==> config.mk <==
export PLATFORM = asap7
export DESIGN_NAME = mac_dot_product_flat
export DESIGN_NICKNAME = d
export VERILOG_FILES = /design/src/rtl/mac_dot_product_pkg.sv /design/src/rtl/mac_dot_product_if.sv /design/src/rtl/mac_dot_product_round_saturate.sv /design/src/rtl/mac_dot_product.sv /design/src/flat_wrapper.sv
export SDC_FILE = /design/constraint.sdc
export NUM_CORES = 2
export LEC_CHECK = 0
export ABC_AREA = 1
export BUFFER_PORTS_ARGS = -buffer_cell BUFx2_ASAP7_75t_R
export CAP_MARGIN = 20
export CORE_MARGIN = 1
export CORE_UTILIZATION = 45
export CORNER = WC
export DETAILED_ROUTE_END_ITERATION = 6
export PLACE_DENSITY = 0.63
export SYNTH_ARGS = -nofsm -noshare
export SYNTH_HDL_FRONTEND = slang
export SYNTH_SLANG_ARGS = --single-unit
==> constraint.sdc <==
# times in ps, capacitances in fF
create_clock -name clk -period 1223 [get_ports clk]
set_input_delay 305.75 -clock clk [delete_from_list [all_inputs] [get_ports clk]]
set_output_delay 305.75 -clock clk [all_outputs]
set_load 0.5 [all_outputs]
==> src/rtl/mac_dot_product_pkg.sv <==
// Shared constants and parameter sanity checks for the dot-product MAC.
package mac_dot_product_pkg;

  localparam int MAC_LATENCY = 4;

  // Parameter legality for the DSP48E1 mapping and the narrowing stage.
  function automatic bit widths_ok(input int a_w, input int b_w, input int acc_w,
                                   input int out_w, input int out_sh);
    return (a_w >= 2) && (a_w <= 25) && (b_w >= 2) && (b_w <= 18) &&
           (acc_w >= a_w + b_w) && (out_sh >= 0) && (out_w >= 2) &&
           (out_w <= acc_w - out_sh);
  endfunction

endpackage

==> src/rtl/mac_dot_product_if.sv <==
// Sample-stream and result bus of the dot-product MAC.
interface mac_dot_product_if #(
  parameter int A_DATA_WIDTH = 25,
  parameter int B_DATA_WIDTH = 18,
  parameter int ACC_WIDTH    = 48,
  parameter int OUT_WIDTH    = 24,
  parameter int LEN_WIDTH    = 10
);
  logic [LEN_WIDTH-1:0]           len;
  logic                           clear;
  logic                           in_valid;
  logic signed [A_DATA_WIDTH-1:0] a;
  logic signed [B_DATA_WIDTH-1:0] b;
  logic                           out_valid;
  logic signed [OUT_WIDTH-1:0]    out_data;
  logic signed [ACC_WIDTH-1:0]    out_acc;
  logic                           out_sat;
  logic                           busy;

  modport master (
    output len, clear, in_valid, a, b,
    input  out_valid, out_data, out_acc, out_sat, busy
  );

  modport slave (
    input  len, clear, in_valid, a, b,
    output out_valid, out_data, out_acc, out_sat, busy
  );
endinterface

==> src/rtl/mac_dot_product_round_saturate.sv <==
// Combinational round-half-up shift and signed clamp of the accumulator.
module round_saturate #(
  parameter int ACC_WIDTH = 48,
  parameter int OUT_WIDTH = 24,
  parameter int OUT_SHIFT = 0
) (
  input  logic signed [ACC_WIDTH-1:0] acc,
  output logic                        sat,
  output logic signed [OUT_WIDTH-1:0] data
);
  localparam int W = ACC_WIDTH + 1;
  localparam logic signed [W-1:0] ONE   = W'(1);
  localparam logic signed [W-1:0] RND   = (OUT_SHIFT > 0) ?
                                          (ONE <<< ((OUT_SHIFT > 0) ? OUT_SHIFT - 1 : 0)) : W'(0);
  localparam logic signed [W-1:0] MAX_V = (ONE <<< (OUT_WIDTH - 1)) - ONE;
  localparam logic signed [W-1:0] MIN_V = ~MAX_V;

  logic signed [W-1:0] sum_s;
  logic signed [W-1:0] r_s;

  // One extra bit keeps the rounding increment from overflowing.
  always_comb begin
    sum_s = W'(acc) + RND;
    r_s   = sum_s >>> OUT_SHIFT;
    if (r_s > MAX_V) begin
      sat  = 1'b1;
      data = MAX_V[OUT_WIDTH-1:0];
    end else if (r_s < MIN_V) begin
      sat  = 1'b1;
      data = MIN_V[OUT_WIDTH-1:0];
    end else begin
      sat  = 1'b0;
      data = r_s[OUT_WIDTH-1:0];
    end
  end
endmodule

==> src/rtl/mac_dot_product.sv <==
// Four-stage signed MAC producing runtime-length dot products with
// automatic accumulator reload and rounded/saturated output.
module mac_dot_product
  import mac_dot_product_pkg::*;
#(
  parameter int A_DATA_WIDTH = 25,
  parameter int B_DATA_WIDTH = 18,
  parameter int ACC_WIDTH    = 48,
  parameter int OUT_WIDTH    = 24,
  parameter int OUT_SHIFT    = 0,
  parameter int LEN_WIDTH    = 10
) (
  input logic             clk,
  input logic             rst_n,
  mac_dot_product_if.slave bus
);
  localparam int PW = A_DATA_WIDTH + B_DATA_WIDTH;

  if (!widths_ok(A_DATA_WIDTH, B_DATA_WIDTH, ACC_WIDTH, OUT_WIDTH, OUT_SHIFT)) begin : g_bad_params
    $error("mac_dot_product: illegal width parameters");
  end

  logic [LEN_WIDTH-1:0] cnt_q, cnt_d, len_q, len_d, eff_len_s;
  logic                 first_s, last_s, take_s;
  logic                 s1_valid_q, s1_valid_d, s1_first_q, s1_first_d, s1_last_q, s1_last_d;
  logic signed [A_DATA_WIDTH-1:0] a_q, a_d;
  logic signed [B_DATA_WIDTH-1:0] b_q, b_d;
  logic signed [PW-1:0]           mul_s;
  logic                 s2_valid_q, s2_valid_d, s2_first_q, s2_first_d, s2_last_q, s2_last_d;
  logic signed [ACC_WIDTH-1:0]    prod_q, prod_d, acc_q, acc_d;
  logic                 s3_valid_q, s3_valid_d, s3_last_q, s3_last_d;
  logic                 out_valid_q, out_valid_d, out_sat_q, out_sat_d, busy_q, busy_d;
  logic signed [OUT_WIDTH-1:0]    out_data_q, out_data_d, rs_data_s;
  logic signed [ACC_WIDTH-1:0]    out_acc_q, out_acc_d;
  logic                           rs_sat_s;

  round_saturate #(
    .ACC_WIDTH (ACC_WIDTH),
    .OUT_WIDTH (OUT_WIDTH),
    .OUT_SHIFT (OUT_SHIFT)
  ) u_round_saturate (
    .acc  (acc_q),
    .sat  (rs_sat_s),
    .data (rs_data_s)
  );

  // Next-state logic for sequencing, pipeline stages and output register.
  always_comb begin
    first_s   = (cnt_q == '0);
    if (first_s) begin
      eff_len_s = (bus.len == '0) ? LEN_WIDTH'(1) : bus.len;
    end else begin
      eff_len_s = len_q;
    end
    last_s = (cnt_q == eff_len_s - LEN_WIDTH'(1));
    take_s = bus.in_valid & ~bus.clear;

    cnt_d = cnt_q;
    len_d = len_q;
    if (bus.clear) begin
      cnt_d = '0;
    end else if (take_s) begin
      cnt_d = last_s ? '0 : cnt_q + LEN_WIDTH'(1);
      len_d = first_s ? eff_len_s : len_q;
    end else begin
      cnt_d = cnt_q;
    end

    s1_valid_d = take_s;
    if (take_s) begin
      a_d        = bus.a;
      b_d        = bus.b;
      s1_first_d = first_s;
      s1_last_d  = last_s;
    end else begin
      a_d        = a_q;
      b_d        = b_q;
      s1_first_d = s1_first_q;
      s1_last_d  = s1_last_q;
    end

    mul_s      = PW'(a_q) * PW'(b_q);
    s2_valid_d = s1_valid_q & ~bus.clear;
    if (s1_valid_q) begin
      prod_d     = ACC_WIDTH'(mul_s);
      s2_first_d = s1_first_q;
      s2_last_d  = s1_last_q;
    end else begin
      prod_d     = prod_q;
      s2_first_d = s2_first_q;
      s2_last_d  = s2_last_q;
    end

    // A first sample reloads rather than adds, so sequences never leak.
    s3_valid_d = s2_valid_q & ~bus.clear;
    if (s3_valid_d) begin
      acc_d     = s2_first_q ? prod_q : acc_q + prod_q;
      s3_last_d = s2_last_q;
    end else begin
      acc_d     = acc_q;
      s3_last_d = s3_last_q;
    end

    out_valid_d = s3_valid_q & s3_last_q & ~bus.clear;
    if (out_valid_d) begin
      out_data_d = rs_data_s;
      out_acc_d  = acc_q;
      out_sat_d  = rs_sat_s;
    end else begin
      out_data_d = out_data_q;
      out_acc_d  = out_acc_q;
      out_sat_d  = out_sat_q;
    end

    busy_d = (cnt_d != '0) | s1_valid_d | s2_valid_d | s3_valid_d | out_valid_d;
  end

  // State registers with asynchronous reset.
  always_ff @(posedge clk or negedge rst_n) begin
    if (!rst_n) begin
      cnt_q       <= '0;
      len_q       <= '0;
      s1_valid_q  <= 1'b0;
      s1_first_q  <= 1'b0;
      s1_last_q   <= 1'b0;
      a_q         <= '0;
      b_q         <= '0;
      s2_valid_q  <= 1'b0;
      s2_first_q  <= 1'b0;
      s2_last_q   <= 1'b0;
      prod_q      <= '0;
      s3_valid_q  <= 1'b0;
      s3_last_q   <= 1'b0;
      acc_q       <= '0;
      out_valid_q <= 1'b0;
      out_data_q  <= '0;
      out_acc_q   <= '0;
      out_sat_q   <= 1'b0;
      busy_q      <= 1'b0;
    end else begin
      cnt_q       <= cnt_d;
      len_q       <= len_d;
      s1_valid_q  <= s1_valid_d;
      s1_first_q  <= s1_first_d;
      s1_last_q   <= s1_last_d;
      a_q         <= a_d;
      b_q         <= b_d;
      s2_valid_q  <= s2_valid_d;
      s2_first_q  <= s2_first_d;
      s2_last_q   <= s2_last_d;
      prod_q      <= prod_d;
      s3_valid_q  <= s3_valid_d;
      s3_last_q   <= s3_last_d;
      acc_q       <= acc_d;
      out_valid_q <= out_valid_d;
      out_data_q  <= out_data_d;
      out_acc_q   <= out_acc_d;
      out_sat_q   <= out_sat_d;
      busy_q      <= busy_d;
    end
  end

  assign bus.out_valid = out_valid_q;
  assign bus.out_data  = out_data_q;
  assign bus.out_acc   = out_acc_q;
  assign bus.out_sat   = out_sat_q;
  assign bus.busy      = busy_q;
endmodule
==> src/flat_wrapper.sv <==
// flat-port wrapper written by rule: the top's interface ports become plain ports
module mac_dot_product_flat import mac_dot_product_pkg::*;
#(
  parameter int A_DATA_WIDTH = 25,
  parameter int B_DATA_WIDTH = 18,
  parameter int ACC_WIDTH    = 48,
  parameter int OUT_WIDTH    = 24,
  parameter int OUT_SHIFT    = 0,
  parameter int LEN_WIDTH    = 10
)
  (clk, rst_n, bus_len, bus_clear, bus_in_valid, bus_a, bus_b, bus_out_valid, bus_out_data, bus_out_acc, bus_out_sat, bus_busy);
  mac_dot_product_if #(.A_DATA_WIDTH(A_DATA_WIDTH), .B_DATA_WIDTH(B_DATA_WIDTH), .ACC_WIDTH(ACC_WIDTH), .OUT_WIDTH(OUT_WIDTH), .LEN_WIDTH(LEN_WIDTH)) bus_i ();
  input logic clk;
  input logic rst_n;
  input wire logic [$bits(bus_i.len)-1:0] bus_len;
  input wire logic [$bits(bus_i.clear)-1:0] bus_clear;
  input wire logic [$bits(bus_i.in_valid)-1:0] bus_in_valid;
  input wire logic [$bits(bus_i.a)-1:0] bus_a;
  input wire logic [$bits(bus_i.b)-1:0] bus_b;
  output wire logic [$bits(bus_i.out_valid)-1:0] bus_out_valid;
  output wire logic [$bits(bus_i.out_data)-1:0] bus_out_data;
  output wire logic [$bits(bus_i.out_acc)-1:0] bus_out_acc;
  output wire logic [$bits(bus_i.out_sat)-1:0] bus_out_sat;
  output wire logic [$bits(bus_i.busy)-1:0] bus_busy;
  assign bus_i.len = bus_len;
  assign bus_i.clear = bus_clear;
  assign bus_i.in_valid = bus_in_valid;
  assign bus_i.a = bus_a;
  assign bus_i.b = bus_b;
  assign bus_out_valid = bus_i.out_valid;
  assign bus_out_data = bus_i.out_data;
  assign bus_out_acc = bus_i.out_acc;
  assign bus_out_sat = bus_i.out_sat;
  assign bus_busy = bus_i.busy;
  mac_dot_product #(.A_DATA_WIDTH(A_DATA_WIDTH), .B_DATA_WIDTH(B_DATA_WIDTH), .ACC_WIDTH(ACC_WIDTH), .OUT_WIDTH(OUT_WIDTH), .OUT_SHIFT(OUT_SHIFT), .LEN_WIDTH(LEN_WIDTH)) u_core (.clk(clk), .rst_n(rst_n), .bus(bus_i));
endmodule
== After elaboration in Yosys (flattened, before gate mapping) ==
Index checks and enable logic that the tools add are counted.

* Output and inout bits: 75
* Word-level logic and storage cells: 50
* Input bits: 57
* Bits in registers: 237

* Multiply operators: 1
* Muxes and demuxes: 10
* Order comparisons: 2
* Bitwise logic cells: 10
* Reduce and logical (&&, ||, !) cells: 4
* Add/sub/neg operators: 3
* Equal/unequal tests: 1

{| class="wikitable"
|+ Operators with widths
! kind !! count
|-
| 10-bit two-way mux || 5
|-
| 48-bit by 43-bit adder with 48-bit output || 1
|-
| 48-bit by 24-bit > comparator with 1-bit output, second input constant || 1
|-
| 48-bit by 24-bit < comparator with 1-bit output, second input constant || 1
|-
| 24-bit two-way mux || 2
|-
| 48-bit two-way mux || 1
|-
| 25-bit by 18-bit multiplier with 43-bit output || 1
|-
| 10-bit logical NOT || 2
|-
| 10-bit by 1-bit adder with 10-bit output, second input constant || 1
|-
| 10-bit equality test || 1
|-
| 10-bit nonzero test || 1
|-
| 10-bit by 1-bit subtractor with 10-bit output, second input constant || 1
|-
| 1-bit AND || 5
|-
| 1-bit OR || 4
|-
| 3-bit AND reduction || 1
|-
| 1-bit two-way mux || 2
|-
| 1-bit inverter || 1
|}

== Logic depth before layout (Yosys ltp) ==
* Word-level depth: 13
* Gate-level depth with buffers: 29
* Depth with buffers taken out: 27

== Modules after synthesis ==
Synthesis repeated with hierarchy kept, for this count alone.

* Cell total of the unflattened synthesis: 3,873
* Area total of the unflattened synthesis: 443.626 µm²

{| class="wikitable"
|+ By module, submodules not included
! module !! cells each !! times used !! area an instance (µm²)
|-
| mac_dot_product || 3,771 || 1 || 434.717
|-
| round_saturate || 102 || 1 || 8.908
|}

== Worst setup path before layout ==
Ideal clock, no wire load.

* Path kind: reg2reg
* Start: reg u_core.b_q[5]
* End: reg u_core.prod_q[40]
* Cell stages (with the launch flop): 30
* Required time: 1,184.7 ps
* Library setup time: 38.3 ps
* Path slack: -54.6 ps
* Buffers on the path: 3
* Period minus slack after synthesis: 1,277.6 ps
* Data arrival time: 1,239.2 ps
* Cell sequence: DFFASRHQNx1 BUFx2 BUFx2 BUFx2 NOR2x1 FAx1 INVx1 FAx1 XOR2x2 XNOR2x2 XOR2x2 FAx1 INVx1 FAx1 INVx1 FAx1 INVx1 AOI21x1 MAJx2 OR3x1 NAND2x1 AO21x1 AO21x1 AOI21x1 OA21x2 OAI21x1 AOI21x1 OAI21x1 XNOR2x2 OAI21x1

* Longest elaborated chain between the ends: 1

{| class="wikitable"
|+ Ends and longest elaborated chain
! item !! line !! RTL
|-
| from (decl) || mac_dot_product.sv:27 || <nowiki>logic signed [B_DATA_WIDTH-1:0] b_q, b_d;</nowiki>
|-
| from (signal assigned) || mac_dot_product.sv:127 || <nowiki>b_q <= '0;</nowiki>
|-
| from (signal assigned) || mac_dot_product.sv:147 || <nowiki>b_q <= b_d;</nowiki>
|-
| 25-bit by 18-bit multiplier with 43-bit output || mac_dot_product.sv:82 || <nowiki>mul_s = PW'(a_q) * PW'(b_q);</nowiki>
|-
| to (signal assigned) || mac_dot_product.sv:151 || <nowiki>prod_q <= prod_d;</nowiki>
|-
| to (decl) || mac_dot_product.sv:30 || <nowiki>logic signed [ACC_WIDTH-1:0] prod_q, prod_d, acc_q, acc_d;</nowiki>
|}

Every way passes these cells.
A chain may end at the register's enable or synchronous reset.

== Final worst setup path ==
* Start: reg u_core.a_q[11]
* End: reg u_core.prod_q[27]

* Longest elaborated chain between the ends: 1

{| class="wikitable"
|+ Ends and longest elaborated chain
! item !! line !! RTL
|-
| from (decl) || mac_dot_product.sv:26 || <nowiki>logic signed [A_DATA_WIDTH-1:0] a_q, a_d;</nowiki>
|-
| from (signal assigned) || mac_dot_product.sv:126 || <nowiki>a_q <= '0;</nowiki>
|-
| from (signal assigned) || mac_dot_product.sv:146 || <nowiki>a_q <= a_d;</nowiki>
|-
| 25-bit by 18-bit multiplier with 43-bit output || mac_dot_product.sv:82 ||
|}

Every way passes these cells.

==> metrics.yaml <==
job:
  drv_cap: 0
timing:
  fin_setup_tns_ps: -338
  finalHoldViolCount: 0
  worst_slack_ps: -39.5
  rsz0062_at_grt: "true"
  fin_crit_ps: 1263
  slew_headroom: 0.191
  hold_slack_ps: 87.8
  slew_viol_final: 0
  timing.fmax_ghz: 0.792
  period_share: 1.03
  finalSetupViolCount: 18
  fin_worst_skew_ps: 14.6
  worst_slew_pin_slew_ps: 259
die:
  ios: 132
  die_w_um: 33.0
  chipHeight_um: 33.0
  rows: 114
  start_util: 0.454
  coreArea_um2: 952
  die_area_um2: 1090
synth:
  synth_warnings: 1
  yosysTopAreaCell: "DFFASRHQNx1"
  synth_top_area_share: 0.207
  postSynthAreaPerCell_um2: 0.115
  ys_top_cells_by_area: "DFFASRHQNx1, FAx1, NOR2x1, INVx1, XOR2x2"
  syn_area_um2: 433
  synth_cell_types: 39
  ys_seq_elements: 236
  synth_cells: 3748
  yosysSeqAreaShare: 0.207
global_route:
  grt_max_degree: 79
  grt_pass1_wl_um: 14400
  grt_pass1_vias: 27700
  grt_overflow: 0
  grt.total_usage: 0.101
detailed_routing:
  dr_total_vias: 29600
  drc: 0
  wl_per_cell_um: 1.93
  postRouteAntennaNets: 0
  first_iter_violations: 704
  viasPerCell: 6.42
  routed_wirelength_um: 8890
  drt_pass1_iterations: 6
worst_setup_path:
  end_kind: "flop"
  crit_path_frequent_cell: "FAx1"
  cpMaxStageDelayCell: "DFFASRHQNx1"
  arrival_ps: 1361
  cp_max_fo: 14
  worstPathRequired_ps: 1322
  critical_path_class: "flop to flop"
  slowest_delay_ps: 99
  cp-start-kind: "flop"
  startpoint: "u_core.a_q[11]$_DFFE_PN0P_"
  r2r_start: "u_core.a_q[11]$_DFFE_PN0P_"
cells_and_area:
  multi_input_comb_area_um2: 290
  area_delta_synth_final_pct: 13.0
  n_fill_cell: 5319
  nNetsFinal: 4783
  insertedDiodeCount: 0
  seq_area_um2: 89.5
  layout-drive-gt1-share: 0.252
clock_network:
  htree_levels: 1
  insertion_delay_ps: 134
  clk_path_buf_depth: 3
  clock-sinks: 236
  cts_hold_buf: 0
  cts-root-buf: "BUFx8"
  clk_pin_slew_ps: 23
  cts_buffers: 18
  cts_tree: "done"
run_status:
  outcome: "complete, but fails checks"
  violations: "negative setup slack"
placement:
  place_ws_ps: -75.6
  dp_hpwl_um: 7460
  io_buffers: 131
  place_congestion: 0.609
worst_hold_path:
  min_from: "u_core.s1_first_q$_DFFE_PN0P_"
  min_path_type: "flop to flop"
## final timing paths
kind	end	slack, ps	cells past startpoint
worst max-delay path	u_core.prod_q[27]$_DFFE_PN0P_	-40	26
worst min-delay path	u_core.s1_first_q$_DFFE_PN0P_	88	1
worst max register to register	u_core.prod_q[27]$_DFFE_PN0P_	-40	26
worst min register to register	u_core.s1_first_q$_DFFE_PN0P_	88	1
max in group asynchronous	u_core.bus.out_acc[32]$_DFFE_PN0P_	849	2
min in group asynchronous	u_core.bus.out_acc[4]$_DFFE_PN0P_	180	1
## cell usage in the layout, fill, tap and decap left out, types with 11 or more instances in the layout
cell type and instances:
BUFx2 373, AO221x1 16, BUFx5 13, INVx2 20
XNOR2x2 33, AND2x2 193, INVx1 914, OAI22x1 29
NOR2x1 695, AND3x1 25, MAJx2 12, DFFASRHQNx1 236
OAI21x1 73, XOR2x2 228, OR3x1 11, OA21x2 38
FAx1 407, AO21x1 331, BUFx3 56, BUFx16f 15
NAND2x1 112, AOI21x1 74, NAND3x1 13, TIEHIx1 236
AO22x1 32, OR2x2 12, BUFx6f 44
## state kept, by name (all words and copies together) (netlist names), 10 cells and up
| name | count |
|---|---|
| u_core.a_q | 25 |
| u_core.acc_q | 48 |
| u_core.b_q | 18 |
| u_core.bus.out_acc | 48 |
| u_core.bus.out_data | 23 |
| u_core.cnt_q | 10 |
| u_core.len_q | 10 |
| u_core.prod_q | 43 |
## Yosys cell counts
cell type	instances
AO221x1	16
NOR2x1	703
OR3x1	11
MAJx2	12
OAI21x1	73
NOR3x2	1
XNOR2x2	33
NAND2x2	3
AO22x1	33
OA211x2	1
OA21x2	38
INVx2	1
OR2x2	12
BUFx3	2
OR4x1	3
AND2x2	193
BUFx6f	1
AOI21x1	74
INVx1	935
AO21x1	332
BUFx2	175
OAI22x1	29
NOR2x2	2
NAND3x1	13
NAND3x2	2
DFFASRHQNx1	236
AOI22x1	1
AOI221x1	4
AO32x1	9
NAND2x1	119
OR5x1	3
TIEHIx1	1
AND4x2	2
XOR2x2	228
AOI211x1	3
AND4x1	7
AND5x1	5
AND3x1	25
FAx1	407
## worst max-delay path: cells and delay by family (launching register included)
| family | cells | cell delay (ps) |
|---|---|---|
| XOR/XNOR | 1 | 48 |
| AND/OR/NAND/NOR | 3 | 65 |
| adder cells (fa/ha/maj) | 6 | 447 |
| buffers and inverters | 9 | 323 |
| flip-flops | 1 | 99 |
| AO/OA/AOI/OAI | 7 | 237 |
## cell families after synthesis
logic type / after synthesis / share of synthesized area
AOI/OAI and AO/OA: 613 / 0.147
xor gates and xnor gates: 261 / 0.0968
adders and majority gates: 419 / 0.196
buffers and inverters: 1114 / 0.125
DFF: 236 / 0.207
other: 1 / 0.000101
and+or+nand+nor: 1104 / 0.229
## timing repair
| item | in CTS | in global routing |
|---|---|---|
| endpoints found under the setup margin | 21 | 24 |
| setup buffers | 57 | 17 |
| hold endpoints to repair | 0 | 0 |
| pin swaps | 60 | 66 |
| gates cloned | 0 | 0 |
| gates resized for setup | 34 | 38 |
## cell type report
| type | count | share of cell area |
|---|---|---|
| Multi-Input combinational cell | 2397 | 0.593 |
| Tap cell | 286 | 0.0171 |
| Clock inverter | 13 | 0.00516 |
| Timing Repair Buffer | 494 | 0.0844 |
| Clock buffer | 19 | 0.0113 |
| Tie cell | 236 | 0.0211 |
| Sequential cell | 236 | 0.183 |
| Inverter | 936 | 0.0845 |
## routing by layer
metal	vias to the layer above	track usage	part of all wire	wire, µm
M3	1535	0.203	0.48	4300
M1	11100	-	-	-
M6	0	0	0	0
M5	0	0.00960	0.015	136
M2	16900	0.261	0.39	3500
M4	108	0.0203	0.11	948
M7	-	0	0	0
## through the flow
step,instances,utilization,instance area (µm²)
2_1_floorplan,3983,-,444
3_3_place_gp,4512,0.496,473
3_5_place_dp,4512,0.496,473
4_1_cts,4601,0.511,486
5_1_grt,4617,0.513,489
6_report,4617,0.513,489
Power is not shown: default switching activity piles up to over one toggle a cycle in this logic, so the estimate is an artifact.
